## src/rtl/vga_cpu_write_buffer_if.sv

```systemverilog
// CPU-side bus bundle for the VGA write buffer:
// strobes, address/data in, ready and read data back.
interface vga_cpu_write_buffer_if;
  logic        _vga_mem;
  logic        _rd;
  logic        _wr;
  logic        _bhe;
  logic [16:0] addr;
  logic [15:0] wdata;
  logic        rdy;
  logic [15:0] rdata;

  modport master (
    output _vga_mem, _rd, _wr, _bhe, addr, wdata,
    input  rdy, rdata
  );

  modport slave (
    input  _vga_mem, _rd, _wr, _bhe, addr, wdata,
    output rdy, rdata
  );
endinterface

```

## src/rtl/vga_cpu_write_buffer.sv

```systemverilog
// Posted-write queue and slot scheduler for CPU access
// to the 4-bank VGA SRAM; writes retire in idle fetch slots.
module vga_cpu_write_buffer #(
  parameter int DEPTH    = 4,
  parameter int WE_WIDTH = 2
) (
  input  logic                        clock,
  input  logic                        _reset,
  vga_cpu_write_buffer_if.slave       cpu,
  input  logic                        slot_grant,
  output logic                        ram_req,
  output logic [14:0]                 ram_addr,
  output logic [3:0]                  _cs_ram,
  output logic [3:0]                  _we_ram,
  output logic                        ram_dir,
  output logic [15:0]                 ram_wdata,
  input  logic [15:0]                 ram_rdata,
  output logic [2:0]                  fifo_level
);

  localparam int AW = $clog2(DEPTH);
  localparam int LW = AW + 1;

  typedef enum logic [3:0] {
    IDLE, W1, W2, W3, W4, R1, R2, R3, R4
  } state_t;

  // addr[0] is kept so the low-bank select survives queueing
  typedef struct packed {
    logic [16:0] addr;
    logic        bhe;
    logic [15:0] data;
  } entry_t;

  state_t state_q, state_d;
  logic [2:0] vga_q, vga_d, rd_q, rd_d, wr_q, wr_d;
  entry_t mem_q [DEPTH];
  entry_t mem_d [DEPTH];
  logic [AW-1:0] wptr_q, wptr_d, rptr_q, rptr_d;
  logic [LW-1:0] level_q, level_d;
  entry_t hold_q, hold_d, head, push_entry;
  logic wreq_q, wreq_d;
  logic [16:0] raddr_q, raddr_d;
  logic rbhe_q, rbhe_d, rpend_q, rpend_d;
  logic rdy_q, rdy_d;
  logic [15:0] rdata_q, rdata_d;
  logic wr_fall, rd_fall, full, push_req, push, pop, rd_done;
  logic [3:0] wcs, rcs;
  logic [4:0] lvl_ext;

  function automatic logic [3:0] sel(
    input logic a1, input logic a0, input logic bhe
  );
    return a1 ? {bhe, a0, 2'b11} : {2'b11, bhe, a0};
  endfunction

  assign head       = mem_q[rptr_q];
  assign wcs        = sel(head.addr[1], head.addr[0], head.bhe);
  assign rcs        = sel(raddr_q[1], raddr_q[0], rbhe_q);
  assign wr_fall    = wr_q[2] & ~wr_q[1] & ~vga_q[1];
  assign rd_fall    = rd_q[2] & ~rd_q[1] & ~vga_q[1];
  assign full       = level_q == LW'(DEPTH);
  assign push_req   = wreq_q | wr_fall;
  assign push       = push_req & (~full | pop);
  assign push_entry = wreq_q ? hold_q
                    : {cpu.addr, cpu._bhe, cpu.wdata};
  assign lvl_ext    = 5'(level_q);
  assign fifo_level = (lvl_ext > 5'd7) ? 3'd7 : lvl_ext[2:0];
  assign cpu.rdy    = rdy_q;
  assign cpu.rdata  = rdata_q;

  // slot sequencer: RAM control outputs decoded from state
  always_comb begin
    state_d   = state_q;
    pop       = 1'b0;
    rd_done   = 1'b0;
    ram_req   = 1'b0;
    ram_dir   = 1'b1;
    ram_addr  = '0;
    _cs_ram   = 4'hF;
    _we_ram   = 4'hF;
    ram_wdata = '0;
    rdata_d   = rdata_q;
    unique case (state_q)
      IDLE: begin
        if (slot_grant) begin
          if (level_q != '0)  state_d = W1;
          else if (rpend_q)   state_d = R1;
        end
      end
      W1, W2, W3, W4: begin
        ram_req   = 1'b1;
        ram_addr  = head.addr[16:2];
        _cs_ram   = wcs;
        ram_wdata = head.data;
        if (state_q == W2 ||
            (state_q == W3 && WE_WIDTH > 1))
          _we_ram = wcs;
        case (state_q)
          W1:      state_d = W2;
          W2:      state_d = W3;
          W3:      state_d = W4;
          default: begin
            pop     = 1'b1;
            state_d = IDLE;
          end
        endcase
      end
      R1, R2, R3: begin
        ram_req  = 1'b1;
        ram_dir  = 1'b0;
        ram_addr = raddr_q[16:2];
        _cs_ram  = rcs;
        case (state_q)
          R1:      state_d = R2;
          R2:      state_d = R3;
          default: begin
            rdata_d = ram_rdata;
            state_d = R4;
          end
        endcase
      end
      R4: begin
        ram_req  = 1'b1;
        ram_dir  = 1'b0;
        ram_addr = raddr_q[16:2];
        rd_done  = 1'b1;
        state_d  = IDLE;
      end
      default: state_d = IDLE;
    endcase
  end

  // strobe sync, queue bookkeeping and CPU ready
  always_comb begin
    vga_d   = {vga_q[1:0], cpu._vga_mem};
    rd_d    = {rd_q[1:0], cpu._rd};
    wr_d    = {wr_q[1:0], cpu._wr};
    mem_d   = mem_q;
    hold_d  = hold_q;
    wreq_d  = wreq_q;
    rdy_d   = rdy_q;
    raddr_d = raddr_q;
    rbhe_d  = rbhe_q;
    rpend_d = rpend_q;
    if (push) mem_d[wptr_q] = push_entry;
    wptr_d  = wptr_q + AW'(push);
    rptr_d  = rptr_q + AW'(pop);
    level_d = level_q + LW'(push) - LW'(pop);
    if (push_req & ~push) begin
      wreq_d = 1'b1;
      rdy_d  = 1'b0;
      if (!wreq_q) hold_d = push_entry;
    end
    if (push) begin
      wreq_d = 1'b0;
      if (wreq_q) rdy_d = 1'b1;
    end
    if (rd_done) begin
      rpend_d = 1'b0;
      rdy_d   = 1'b1;
    end
    if (rd_fall) begin
      rpend_d = 1'b1;
      raddr_d = cpu.addr;
      rbhe_d  = cpu._bhe;
      rdy_d   = 1'b0;
    end
  end

  // state registers, async reset aborts any slot in flight
  always_ff @(posedge clock or negedge _reset) begin
    if (!_reset) begin
      state_q <= IDLE;
      vga_q   <= 3'b111;
      rd_q    <= 3'b111;
      wr_q    <= 3'b111;
      for (int i = 0; i < DEPTH; i++) mem_q[i] <= '0;
      wptr_q  <= '0;
      rptr_q  <= '0;
      level_q <= '0;
      hold_q  <= '0;
      wreq_q  <= 1'b0;
      raddr_q <= '0;
      rbhe_q  <= 1'b1;
      rpend_q <= 1'b0;
      rdy_q   <= 1'b1;
      rdata_q <= '0;
    end else begin
      state_q <= state_d;
      vga_q   <= vga_d;
      rd_q    <= rd_d;
      wr_q    <= wr_d;
      mem_q   <= mem_d;
      wptr_q  <= wptr_d;
      rptr_q  <= rptr_d;
      level_q <= level_d;
      hold_q  <= hold_d;
      wreq_q  <= wreq_d;
      raddr_q <= raddr_d;
      rbhe_q  <= rbhe_d;
      rpend_q <= rpend_d;
      rdy_q   <= rdy_d;
      rdata_q <= rdata_d;
    end
  end

endmodule
```

## src/flat_wrapper.sv

```systemverilog
// flat-port wrapper written by rule: the top's interface ports become plain ports
module vga_cpu_write_buffer_flat 
#(
  parameter int DEPTH    = 4,
  parameter int WE_WIDTH = 2
)
  (clock, _reset, slot_grant, ram_req, ram_addr, _cs_ram, _we_ram, ram_dir, ram_wdata, ram_rdata, fifo_level, cpu__vga_mem, cpu__rd, cpu__wr, cpu__bhe, cpu_addr, cpu_wdata, cpu_rdy, cpu_rdata);
  vga_cpu_write_buffer_if cpu_i ();
  input  logic clock;
  input  logic _reset;
  input  logic slot_grant;
  output logic ram_req;
  output logic [14:0] ram_addr;
  output logic [3:0] _cs_ram;
  output logic [3:0] _we_ram;
  output logic ram_dir;
  output logic [15:0] ram_wdata;
  input  logic [15:0] ram_rdata;
  output logic [2:0] fifo_level;
  input wire logic [$bits(cpu_i._vga_mem)-1:0] cpu__vga_mem;
  input wire logic [$bits(cpu_i._rd)-1:0] cpu__rd;
  input wire logic [$bits(cpu_i._wr)-1:0] cpu__wr;
  input wire logic [$bits(cpu_i._bhe)-1:0] cpu__bhe;
  input wire logic [$bits(cpu_i.addr)-1:0] cpu_addr;
  input wire logic [$bits(cpu_i.wdata)-1:0] cpu_wdata;
  output wire logic [$bits(cpu_i.rdy)-1:0] cpu_rdy;
  output wire logic [$bits(cpu_i.rdata)-1:0] cpu_rdata;
  assign cpu_i._vga_mem = cpu__vga_mem;
  assign cpu_i._rd = cpu__rd;
  assign cpu_i._wr = cpu__wr;
  assign cpu_i._bhe = cpu__bhe;
  assign cpu_i.addr = cpu_addr;
  assign cpu_i.wdata = cpu_wdata;
  assign cpu_rdy = cpu_i.rdy;
  assign cpu_rdata = cpu_i.rdata;
  vga_cpu_write_buffer #(.DEPTH(DEPTH), .WE_WIDTH(WE_WIDTH)) u_core (.clock(clock), ._reset(_reset), .cpu(cpu_i), .slot_grant(slot_grant), .ram_req(ram_req), .ram_addr(ram_addr), ._cs_ram(_cs_ram), ._we_ram(_we_ram), .ram_dir(ram_dir), .ram_wdata(ram_wdata), .ram_rdata(ram_rdata), .fifo_level(fifo_level));
endmodule
```

## config.mk

```make
export PLATFORM = ihp-sg13g2
export DESIGN_NAME = vga_cpu_write_buffer_flat
export DESIGN_NICKNAME = d
export VERILOG_FILES = /design/src/rtl/vga_cpu_write_buffer_if.sv /design/src/rtl/vga_cpu_write_buffer.sv /design/src/flat_wrapper.sv
export SDC_FILE = /design/constraint.sdc
export NUM_CORES = 1
export LEC_CHECK = 0
export BUFFER_PORTS_ARGS = -buffer_cell sg13g2_buf_2
export CORE_ASPECT_RATIO = 0.8
export CORE_MARGIN = 20
export CORE_UTILIZATION = 59
export CTS_CLUSTER_SIZE = 4
export DETAILED_ROUTE_END_ITERATION = 7
export GPL_TIMING_DRIVEN = 0
export PLACE_DENSITY = 0.83
export SLEW_MARGIN = 5
export SYNTH_ARGS = -nofsm -noshare
export SYNTH_HDL_FRONTEND = slang
export SYNTH_SLANG_ARGS = --single-unit
```

## constraint.sdc

```tcl
create_clock -name clock -period 2.05 [get_ports clock]
set_input_delay 0.41 -clock clock [delete_from_list [all_inputs] [get_ports clock]]
set_output_delay 0.41 -clock clock [all_outputs]
set_load 0.005 [all_outputs]
```

### After elaboration in Yosys (flattened, before gate mapping)

Index checks and enable logic that the tools add are counted.

| word-level totals | value |
|---|---|
| bits in registers | 226 |
| bits of input ports | 56 |

| operators by class | value |
|---|---|
| eq/ne operators | 11 |
| $add $sub $neg | 4 |
| multiplexer cells | 35 |
| order comparisons | 4 |
| bitwise operators | 17 |
| reduce and logical (&&, ||, !) cells | 15 |

Operator list:

| kind | count |
|---|---|
| 136-bit bitwise mux | 1 |
| 34-bit two-way mux | 4 |
| 34-bit binary-select mux with 2-bit select | 1 |
| 34-bit demux with 2-bit select | 1 |
| 15-bit one-hot mux with 2 select lines | 1 |
| 4-bit two-way mux | 7 |
| 4-bit by 3-bit == test with 1-bit output, second input constant | 4 |
| 16-bit two-way mux | 1 |
| 4-bit one-hot mux with 2 select lines | 2 |
| 1-bit two-way mux | 14 |
| 4-bit one-hot mux with 3 select lines | 1 |
| 3-bit one-hot mux with 3 select lines | 1 |
| 4-bit by 2-bit == test with 1-bit output, second input constant | 2 |
| 4-bit OR reduction | 2 |
| 8-bit OR reduction | 1 |
| 1-bit inverter | 7 |
| 1-bit AND | 6 |
| 3-bit greater-or-equal comparator, second input constant | 2 |
| 2-bit inverter with 3-bit output | 2 |
| 2-bit AND reduction | 3 |
| 3-bit OR reduction | 2 |
| 2-bit by 1-bit adder with 2-bit output | 2 |
| 4-bit by 1-bit == test with 1-bit output, second input constant | 1 |
| 4-bit == test, second input constant | 1 |
| other kinds (15) | 17 |

### Longest topological paths before layout

Gate-level depths: netlist of the first run.

| depth | value |
|---|---|
| depth after elaboration | 13 |
| depth in mapped cells | 8 |
| gate-level depth less buffers | 5 |

### Worst setup path after synthesis of the first run

OpenSTA, ideal clock, no wires.

| path | value |
|---|---|
| kind | register to output |
| start | register u_core.rptr_q[1] |
| end | output port ram_addr[10] |
| path buffers | 2 |
| arrival time | 1.058 ns |
| cell stages (with the launch flop) | 6 |
| setup slack | 0.582 ns |
| data required time | 1.640 ns |
| cell sequence | dfrbpq_1 buf_4 buf_1 mux4_1 a22oi_1 inv_1 |

| on the way | value |
|---|---|
| cells in the longest elaborated chain, start to end | 5 |

Ends and longest elaborated chain:

| element | line | RTL |
|---|---|---|
| start: declaration | vga_cpu_write_buffer.sv:39 | `logic [AW-1:0] wptr_q, wptr_d, rptr_q, rptr_d;` |
| start signal: assignment | vga_cpu_write_buffer.sv:196 | `rptr_q <= rptr_d;` |
| 2-bit inverter with 3-bit output (implied by the code) | vga_cpu_write_buffer.sv:57 | `assign head = mem_q[rptr_q];` |
| 34-bit binary-select mux with 2-bit select | vga_cpu_write_buffer.sv:57 |  |
| 34-bit two-way mux (implied by the code) (2 in a row) | vga_cpu_write_buffer.sv:57 |  |
| 15-bit one-hot mux with 2 select lines | vga_cpu_write_buffer.sv:84 | `unique case (state_q)` |
| end: declaration | flat_wrapper.sv:13 | `output logic [14:0] ram_addr;` |

No other way between the ends. The select of a mux whose other input is x is not followed.

### Worst setup path after layout of the first run

| path | value |
|---|---|
| start | register u_core.state_q[0] |
| end | output port ram_wdata[7] |

| on the way | value |
|---|---|
| cells in the longest elaborated chain, start to end | 3 |

Ends and longest elaborated chain:

| element | line | RTL |
|---|---|---|
| start: declaration | vga_cpu_write_buffer.sv:35 | `state_t state_q, state_d;` |
| start signal: assignment | vga_cpu_write_buffer.sv:190 | `state_q <= state_d;` |
| 4-bit by 3-bit == test with 1-bit output (tied with other cells) | vga_cpu_write_buffer.sv:84 |  |
| 4-bit OR reduction (*) | vga_cpu_write_buffer.sv:84 |  |
| 16-bit two-way mux (*) | vga_cpu_write_buffer.sv:84 |  |
| end: declaration | flat_wrapper.sv:17 | `output logic [15:0] ram_wdata;` |

Mark *: on every way between the ends. The rest lies on a longest branch, timed or not.

==> qor.csv, run 1 <==
metric;value;unit
total CTS buffers;74;
Worst Hold Path EP;u_core.vga_q[0]$_DFF_PN1_;
hold path start;cpu__vga_mem;
Fmax;514;MHz
outcome;finished, violations left;
cts hold-fix bufs;0;
reg2reg end;u_core.mem_q[30]$_DFFE_PN0P_;
yosys warns;1;
first-pass GRT wire length;57500;um
Crit Path Class;reg -> out;
pwr dens;924;nW/um^2
failing checks;max-fanout violations;
Worst-Skew Late Latency;0.39;ns
slowest library cell on the worst path;dfrbpq_1;
port buffer count;116;
die height;200;um
max-fanout violation count;1;
CP cell instances;buf_4 -> nor2_2 -> xnor2_1 -> nor2b_2 -> buf_4 -> buf_8 -> buf_4 -> and2_1 -> buf_2;
Arr. time, crit path;1.53;ns
Worst Tran Pin Value;0.317;ns
footprint of the multi-input gates;6690;sq um
proportion of layout cells with a drive suffix above 1;0.273;
register area;11100;sq um
largest area contributor in the netlist;dfrbpq_1;
Global Route Usage Sum;0.106;
global route overflow;0;
final hold slack;0.131;ns
CTS Buffer Depth;3;
Syn Inst Count;675;
vias per cell;6.89;
syn_nets;731;
Slew Limit Fails;0;
drc violations;0;
number of placed I/O pins;117;
vias in the first global route;7278;
Final Hold Fails;0;
Hold Path Class;in -> reg;
WL/cell;40.3;um
post-synth top area share;0.589;
P_leak;0.701;uW
die width;240;um
First-pass DRT Iterations;4;
Clk Tree Root Cell;buf_8;
CTS sink count;226;
Final #Nets;1001;
final core utilization;0.787;
Avg Cell Area, Syn;27.8;sq um
full die area;47800;sq um
post-layout min period;1.94;ns
# Taps;0;
CP max stage delay;0.17;ns
Final Skew;0.00854;ns
Total Routed Length;38300;um
Startpoint Class;register;
simple logic cell fraction of the synthesized area;0.0321;
area delta synth->final;29.3;%
Rows;41;
most frequent cells in the layout;238 x mux2_1, 226 x dfrbpq_1, 126 x buf_2, 90 x buf_16, 72 x buf_1;
most numerous cell on the critical path;buf_4;
hold path depth;2;
WP data required;1.64;ns
antenna violations before repair;0;
Critical R2R Launch;u_core.wreq_q$_DFFE_PN0P_;
Tcrit/Tclk final;0.949;
Starting Density;0.609;
Netlist cell types;30;
most common cell after layout, fill and taps aside;mux2_1;
drt first-iter violations;341;
ANT nets after route;0;
area of the core;30900;sq um
DP Wirelength;26400;um
WP buf/inv;5;
Yosys reg bits;226;
Slew headroom;0.874;
sequential cell area fraction in the yosys report;0.589;
top cells by area, synth;dfrbpq_1 59%, mux2_1 23%, mux4_1 6.9%;
Worst Path Max Fanout;8;
Layout fillers;933;
Critical Path End Type;output pin;
Reg2Reg Depth;9;
compound-gate portion of the synthesized area;0.0167;
GPL Wtd Cong;0.517;
largest net degree at the start of global routing;17;
largest family of logic cells by synthesized area;multiplexers;
reg-to-reg slack, setup;0.25;ns
kind of cell adding the most delay to the critical path;buffers and inverters;
post-synthesis mux area share;0.299;
via count;6553;
Cell Area, Synth;18800;sq um
CTS H-tree lvls;4;
max_cap viols;0;
CTS tree;built;
maximum VDD drop;0.0128;V
XOR/XNOR Fraction of Synth Area;0.00772;
clk slew on worst S/H paths;0.02;ns
final setup vio count;0;
number of diodes;0;
power by group:
part | total, uW | switching [uW] | internal (uW)
clock network | 7610 | 1930 | 5680
registers | 9420 | 764 | 8660
logic | 5430 | 2170 | 3260
total | 22500 | 4860 | 17600
registers in the layout, indices dropped and copies added, names as in the netlist, 2 cells and up:
name / flops
u_core.raddr_q: 17
u_core.wptr_q: 2
u_core.hold_q: 34
u_core.vga_q: 2
u_core.rd_q: 3
u_core.state_q: 4
u_core.wr_q: 3
u_core.level_q: 3
u_core.cpu.rdata: 16
u_core.mem_q: 136
u_core.rptr_q: 2
timing repair:
item / in CTS / in global routing
endpoints found under the hold margin: 0 / 0
setup buffers: 4 / 1
gates resized for setup: 28 / 17
pin swaps: 2 / 2
endpoints found under the setup margin: 35 / 24
worst max-delay path by stage:
stage | from | to | slack, ns | cells after the start
after global placement | _reset | u_core.cpu.rdata[3]$_DFFE_PN0P_ | -1.21 | 1
final | u_core.state_q[0]$_DFFE_PN0P_ | ram_wdata[7] | 0.11 | 9
after global routing | u_core.state_q[0]$_DFFE_PN0P_ | ram_wdata[7] | -0.0004 | 9
after detailed placement | u_core.rptr_q[0]$_DFF_PN0_ | ram_wdata[7] | -0.08 | 7
after floorplan | u_core.rptr_q[1]$_DFF_PN0_ | ram_addr[10] | 0.58 | 5
after CTS | u_core.state_q[0]$_DFFE_PN0P_ | ram_addr[11] | 0.002 | 10
per-layer routing:
layer,up-vias,wire (um),global-route usage
Metal3,104,15700,0.156
Metal1,3209,-,-
Metal2,3236,21800,0.283
Metal5,-,26,0
Metal4,4,803,0.00102
per-stage QoR:
stage | TNS [ns] | area [sq um] | std cells | setup slack (ns) | total power (uW)
3_5_place_dp | -0.657 | 20400 | 864 | -0.0786 | 14400
4_1_cts | 0 | 24200 | 950 | 0.00229 | 22300
3_3_place_gp | -250.40 | 19800 | 791 | -1.21 | 14100
5_1_grt | -0.000420 | 24300 | 951 | -0.000420 | 23200
6_report | 0 | 24300 | 951 | 0.106 | 22500
2_1_floorplan | 0 | 18800 | 675 | 0.582 | 12500
Yosys cell counts:
cell and count:
and2_1 21, nand2b_1 5, nor3_2 1, and3_1 1
dfrbpq_1 226, xnor2_1 8, inv_1 24, buf_8 7
a21o_1 1, nand2_1 11, a21oi_1 4, xor2_1 2
or2_1 2, nor2_2 1, nor2b_2 1, nor3_1 4
a21oi_2 2, a22oi_1 20, buf_1 12, buf_16 10
mux2_1 238, mux4_1 34, o21ai_1 2, nand3b_1 4
buf_4 9, nor2_1 9, nand3_1 2, buf_2 9
nor2b_1 4, nand2_2 1
layout make-up:
cell class                 count  share of cell area
sequential                   226               0.456
multi-input combinational    378               0.275
clock buffer                  81               0.150
timing repair buffer         194              0.0729
buffer                        47              0.0403
inverter                      24             0.00538
clock inverter                 1            0.000299
kinds of logic after synthesis:
family | count (synthesis)
AOI/OAI and AO/OA | 29
xor gates and xnor gates | 10
buffers and inverters | 71
DFF | 226
muxes | 272
and+or+nand+nor | 67
Note: power is estimated with default switching activity, not from simulation.
==> run 2, diff against run 1 <==
--- a/config.mk
+++ b/config.mk
@@ -7,7 +7,6 @@
 export LEC_CHECK = 0
 export BUFFER_PORTS_ARGS = -buffer_cell sg13g2_buf_2
 export CORE_ASPECT_RATIO = 0.8
-export CORE_MARGIN = 20
 export CORE_UTILIZATION = 59
 export CTS_CLUSTER_SIZE = 4
 export DETAILED_ROUTE_END_ITERATION = 7
==> run 2 against run 1 <==
The flow still finishes with violations (max-fanout violations). Global-route usage up 0.64 points. Utilization up 0.10 points. Register-to-register slack worse by 0.03 ns. Wire length up 1.5%. Critical path type unchanged.
==> qor.csv, run 2 (same netlist as run 1, synthesis figures left out) <==
metric;value;unit;change
First-pass DRT Iterations;4;;unchanged
combinational power share;0.244;;+0.002
area of the core;30900;sq um;unchanged
maximum VDD drop;0.00942;V;-27%
Slew headroom;0.859;;-0.0145
Total Routed Length;38900;um;+1.5%
Critical Path End Type;output pin;;
largest net degree at the start of global routing;17;;unchanged
DP Wirelength;26200;um;-0.45%
max_cap viols;0;;unchanged
antenna violations before repair;0;;unchanged
Rows;41;;unchanged
P_sw;4920;uW;+1.2%
pwr dens;928;nW/um^2;+0.38%
first-pass GRT wire length;58400;um;+1.6%
global route overflow;0;;unchanged
area delta synth->final;29.5;%;
most common cell after layout, fill and taps aside;mux2_1;;
Crit Path Class;reg -> out;;
die width;235;um;-2.1%
Clock Power Share;0.337;;-0.002
CTS H-tree lvls;4;;unchanged
failing checks;max-fanout violations;;
number of diodes;0;;unchanged
Startpoint Class;register;;
vias per cell;7.00;;+1.6%
Worst Path Max Fanout;8;;unchanged
WP data required;1.64;ns;about the same
Place WS;-0.0685;ns;+0.0102 ns
CP max stage delay;0.19;ns;+0.02 ns
P_leak;0.701;uW;about the same
drc violations;0;;unchanged
GPL Wtd Cong;0.498;;-3.6%
cts hold-fix bufs;0;;unchanged
Global Route Usage Sum;0.113;;+0.00638
Placed Instances;863;;-0.12%
Final Hold Fails;0;;unchanged
Hold Path Class;in -> reg;;
Clk Tree Root Cell;buf_8;;
vias in the first global route;7218;;-0.82%
Top reg by flops;u_core.mem_q;;
CTS Buffer Depth;3;;unchanged
Regs by FF count;u_core.mem_q x136, u_core.hold_q x34, u_core.raddr_q x17;;
post-layout min period;1.97;ns;+0.0266 ns
outcome;finished, violations left;;
Worst Tran Pin Value;0.353;ns;+0.0363 ns
reg-to-reg slack, setup;0.22;ns;-0.03 ns
final setup vio count;0;;unchanged
Sw Ratio;0.218;;+0.00158
Design Power;22600;uW;+0.50%
Starting Density;0.609;;unchanged
CTS sink count;226;;unchanged
most frequent cells in the layout;238 x mux2_1, 226 x dfrbpq_1, 126 x buf_2, 90 x buf_16, 72 x buf_1;;
slowest library cell on the worst path;mux4_1;;
port buffer count;116;;unchanged
final core utilization;0.788;;+0.000999
Worst-Skew Late Latency;0.40;ns;about the same
CTS tree;built;;
worst setup margin;0.0789;ns;-0.0266 ns
proportion of layout cells with a drive suffix above 1;0.272;;-0.00105
Arr. time, crit path;1.56;ns;+0.03 ns
WL/cell;40.9;um;+1.5%
die height;195;um;-2.5%
drt first-iter violations;362;;+6.2%
Slew Limit Fails;0;;unchanged
CP cell instances;buf_4 -> buf_2 -> buf_8 -> buf_2 -> buf_8 -> mux4_1 -> and2_1 -> buf_2;;
full die area;45700;sq um;-4.5%
via count;6658;;+1.6%
clk slew on worst S/H paths;0.02;ns;about the same
number of flip-flops under the largest register name;136;;unchanged
Post-Layout Cell Count;951;;unchanged
ANT nets after route;0;;unchanged
Final #Nets;1001;;unchanged
total CTS buffers;74;;unchanged
Fmax;507;MHz;-1.4%
Reg power frac;0.419;;about the same
Tcrit/Tclk final;0.962;;+0.0130
most numerous cell on the critical path;buf_2;;
Final Skew;0.0129;ns;+0.00440 ns
max-fanout violation count;1;;unchanged
# Taps;0;;unchanged
number of placed I/O pins;117;;unchanged
Internal;17700;uW;+0.30%
## run 2: changes by cell type in the layout (fill, tap and decap cells not counted)
cell	change
buf_4	-4
buf_8	+4
nand2b_1	+1
nand2b_2	-1
## run 2: layer usage
layer | GRT usage | part of all wire | up-vias | wire [um]
Metal2 | 0.292 | 0.56 | 3293 | 21900
Metal3 | 0.170 | 0.41 | 145 | 16100
Metal4 | 0 | 0.023 | 0 | 910
Metal5 | 0 | 0 | - | 0
Metal1 | - | - | 3220 | -
## run 2: final timing paths
check,from,to,cells after the start
hold / removal,cpu__wr,u_core.wr_q[0]$_DFF_PN1_,2
hold reg to reg,u_core.rd_q[0]$_DFF_PN1_,u_core.rd_q[1]$_DFF_PN1_,0
min in group asynchronous,_reset,u_core.rbhe_q$_DFFE_PN1P_,2
max in group asynchronous,_reset,u_core.hold_q[27]$_DFFE_PN0P_,5
setup reg to reg,u_core.wreq_q$_DFFE_PN0P_,u_core.hold_q[6]$_DFFE_PN0P_,9
setup / recovery,u_core.rptr_q[1]$_DFF_PN0_,ram_wdata[6],8
## run 2: final cells by class
type	instances	area [sq um]
multi-input cells	378	6680
inverters	24	131
clock buffers	81	3650
repair buffers	194	1790
clock inverters	1	7.26
plain buffers	47	998
flip-flops and latches	226	11100
fillers	938	6540
## run 2: what timing repair did
| item | in CTS | in global routing |
|---|---|---|
| resized for setup | 29 | 19 |
| setup buffers | 1 | 5 |
| pin swaps | 1 | 4 |
| endpoints found under the setup margin | 32 | 29 |
## run 2: power by group through the flow
stage	sequential [uW]	clock [uW]	combinational (uW)
6_report	9450	7620	5510
2_1_floorplan	9140	0	3320
4_1_cts	9440	7620	5260
3_3_place_gp	9320	0	4770
5_1_grt	9590	7840	5900
3_5_place_dp	9400	0	4990
## run 2: through the flow
step	area, sq um	hold slack, ns	setup TNS, ns
3_3_place_gp	19800	0.186	-251.68
4_1_cts	24100	0.0874	0
5_1_grt	24300	0.0540	-0.123
3_5_place_dp	20400	0.184	-0.532
6_report	24300	0.123	0
2_1_floorplan	18800	0.184	0
## run 2: critical path: cells and delay by family, from the launching register on
family                 cells  cell delay, ns
buffers and inverters      6            0.71
multiplexers               1            0.19
flip-flops                 1            0.17
AND/OR/NAND/NOR            1            0.10
==> run 3, diff against run 2 <==
--- a/config.mk
+++ b/config.mk
@@ -6,12 +6,15 @@
 export NUM_CORES = 1
 export LEC_CHECK = 0
 export BUFFER_PORTS_ARGS = -buffer_cell sg13g2_buf_2
+export CELL_PAD_IN_SITES_DETAIL_PLACEMENT = 0
+export CELL_PAD_IN_SITES_GLOBAL_PLACEMENT = 1
 export CORE_ASPECT_RATIO = 0.8
-export CORE_UTILIZATION = 59
+export CORE_UTILIZATION = 54
+export CTS_BUF_LIST = sg13g2_buf_16
 export CTS_CLUSTER_SIZE = 4
 export DETAILED_ROUTE_END_ITERATION = 7
 export GPL_TIMING_DRIVEN = 0
-export PLACE_DENSITY = 0.83
+export PLACE_DENSITY = 0.87
 export SLEW_MARGIN = 5
 export SYNTH_ARGS = -nofsm -noshare
 export SYNTH_HDL_FRONTEND = slang
==> run 3 against run 2 <==
The flow still finishes with violations (max-fanout violations). Utilization down 7.2 points. Clock power about the same. Flip-flop and latch count unchanged. Setup slack better by 0.048 ns. Sequential power down 0.6%. Sequential share of layout area up 0.17 points. Count of clock-buffer cells in the layout unchanged. Maximum frequency up 2.5%. Critical path type unchanged.
==> qor.csv, run 3 (same netlist as run 1, synthesis figures left out) <==
metric;value;unit;change
Startpoint Class;register;;
full die area;49200;sq um;+7.7%
Place WS;-0.113;ns;-0.0442 ns
GPL Wtd Cong;0.499;;+0.10%
Worst Path Max Fanout;8;;unchanged
Post-Layout Cell Count;955;;+0.42%
CTS tree;built;;
drc violations;0;;unchanged
maximum VDD drop;0.0143;V;+52%
Total Routed Length;36500;um;-6.4%
Arr. time, crit path;1.51;ns;-0.05 ns
proportion of layout cells with a drive suffix above 1;0.266;;-0.00638
die width;244;um;+3.9%
setup tns final;0;ns;unchanged
number of flip-flops under the largest register name;136;;unchanged
port buffer count;116;;unchanged
CTS Buffer Depth;3;;unchanged
Hold Path Class;reg -> reg;;
cts hold-fix bufs;0;;unchanged
post-layout min period;1.92;ns;-0.0479 ns
Slew Limit Fails;0;;unchanged
Regs by FF count;u_core.mem_q x136, u_core.hold_q x34, u_core.raddr_q x17;;
drt first-iter violations;245;;-32%
via count;6422;;-3.5%
max_cap viols;0;;unchanged
global route overflow;0;;unchanged
most common cell after layout, fill and taps aside;mux2_1;;
area of the core;33900;sq um;+9.7%
Placed Instances;864;;+0.12%
CTS H-tree lvls;4;;unchanged
WL/cell;38.2;um;-6.7%
CTS sink count;226;;unchanged
Worst Tran Pin Value;0.329;ns;-0.0238 ns
Starting Density;0.555;;-0.0537
Tcrit/Tclk final;0.938;;-0.0233
DP Wirelength;26100;um;-0.48%
largest net degree at the start of global routing;17;;unchanged
Design Power;22200;uW;-1.7%
Final #Nets;1005;;+0.40%
antenna violations before repair;0;;unchanged
max-fanout violation count;1;;unchanged
Final Hold Fails;0;;unchanged
die height;202;um;+3.7%
total CTS buffers;74;;unchanged
Critical Path End Type;output pin;;
most frequent cells in the layout;238 x mux2_1, 226 x dfrbpq_1, 129 x buf_2, 91 x buf_16, 81 x buf_1;;
Crit Path Class;reg -> out;;
worst setup margin;0.127;ns;+0.0479 ns
vias per cell;6.72;;-3.9%
area delta synth->final;29.0;%;
WP data required;1.64;ns;about the same
slowest library cell on the worst path;nand3b_1;;
clk slew on worst S/H paths;0.02;ns;about the same
CP max stage delay;0.18;ns;about the same
Top reg by flops;u_core.mem_q;;
failing checks;max-fanout violations;;
vias in the first global route;7155;;-0.87%
Fmax;520;MHz;+2.5%
CP cell instances;buf_4 -> nor2_2 -> nand3b_1 -> nand2_2 -> buf_2 -> buf_4 -> a22oi_1 -> inv_1 -> buf_2;;
Worst-Skew Late Latency;0.30;ns;-0.10 ns
number of diodes;0;;unchanged
# Taps;0;;unchanged
number of placed I/O pins;117;;unchanged
Global Route Usage Sum;0.0978;;-0.0147
P_leak;0.876;uW;+25%
pwr dens;916;nW/um^2;-1.3%
Final Skew;0.00604;ns;-0.00690 ns
Slew headroom;0.869;;+0.00949
ANT nets after route;0;;unchanged
Rows;43;;+4.9%
outcome;finished, violations left;;
First-pass DRT Iterations;4;;unchanged
final core utilization;0.716;;-0.0722
first-pass GRT wire length;55700;um;-4.6%
Clk Tree Root Cell;buf_16;;
Layout fillers;1252;;+33%
final setup vio count;0;;unchanged
run 3: path summary, 6_finish.rpt:
kind | start | end | slack, ns | cells after the start
max in group asynchronous | _reset | u_core.cpu.rdata[2]$_DFFE_PN0P_ | 0.54 | 6
min in group asynchronous | _reset | u_core.rptr_q[0]$_DFF_PN0_ | 0.68 | 3
setup reg to reg | u_core.wreq_q$_DFFE_PN0P_ | u_core.hold_q[20]$_DFFE_PN0P_ | 0.27 | 9
setup / recovery | u_core.state_q[0]$_DFFE_PN0P_ | ram_addr[6] | 0.13 | 9
hold / removal | u_core.vga_q[0]$_DFF_PN1_ | u_core.vga_q[1]$_DFF_PN1_ | 0.19 | 0
hold reg to reg | u_core.vga_q[0]$_DFF_PN1_ | u_core.vga_q[1]$_DFF_PN1_ | 0.19 | 0
run 3: worst max-delay path: cells and delay by family (launching register included):
kind                   cells  cell delay, ns
buffers and inverters      5            0.51
AND/OR/NAND/NOR            3            0.44
flip-flops                 1            0.17
AO/OA/AOI/OAI              1            0.09
run 3: stage by stage:
step	area [sq um]	hold slack, ns
final	24200	0.191
after detailed placement	20400	0.186
after floorplan	18800	0.184
after global placement	19800	0.186
after global routing	24200	0.194
after CTS	24100	0.191
run 3: final cells by class:
type / count / area [sq um] / share of cell area
sequential: 226 / 11100 / 0.457
multi-input combinational: 378 / 6690 / 0.276
clock buffer: 81 / 3670 / 0.152
timing repair buffer: 198 / 1750 / 0.0722
buffer: 47 / 924 / 0.0381
inverter: 24 / 131 / 0.00539
clock inverter: 1 / 7.26 / 0.000299
run 3: power breakdown:
group	switching [uW]	internal, uW	total [uW]
clock	1910	5710	7620
combinational	2080	3110	5190
sequential	727	8660	9390
total	4720	17500	22200
run 3: routing by layer:
metal	GRT usage	vias up	part of all wire	routed length [um]
Metal1	-	3220	-	-
Metal5	0	-	0	0
Metal2	0.243	3132	0.56	20600
Metal3	0.156	70	0.42	15500
Metal4	0	0	0.011	417
run 3: repair_timing:
item                                    4_1_cts  5_1_grt
endpoints found under the setup margin       29       25
endpoints found under the hold margin         0        0
setup buffers                                 0        9
resized for setup                            19        9
pin swaps                                     0        4
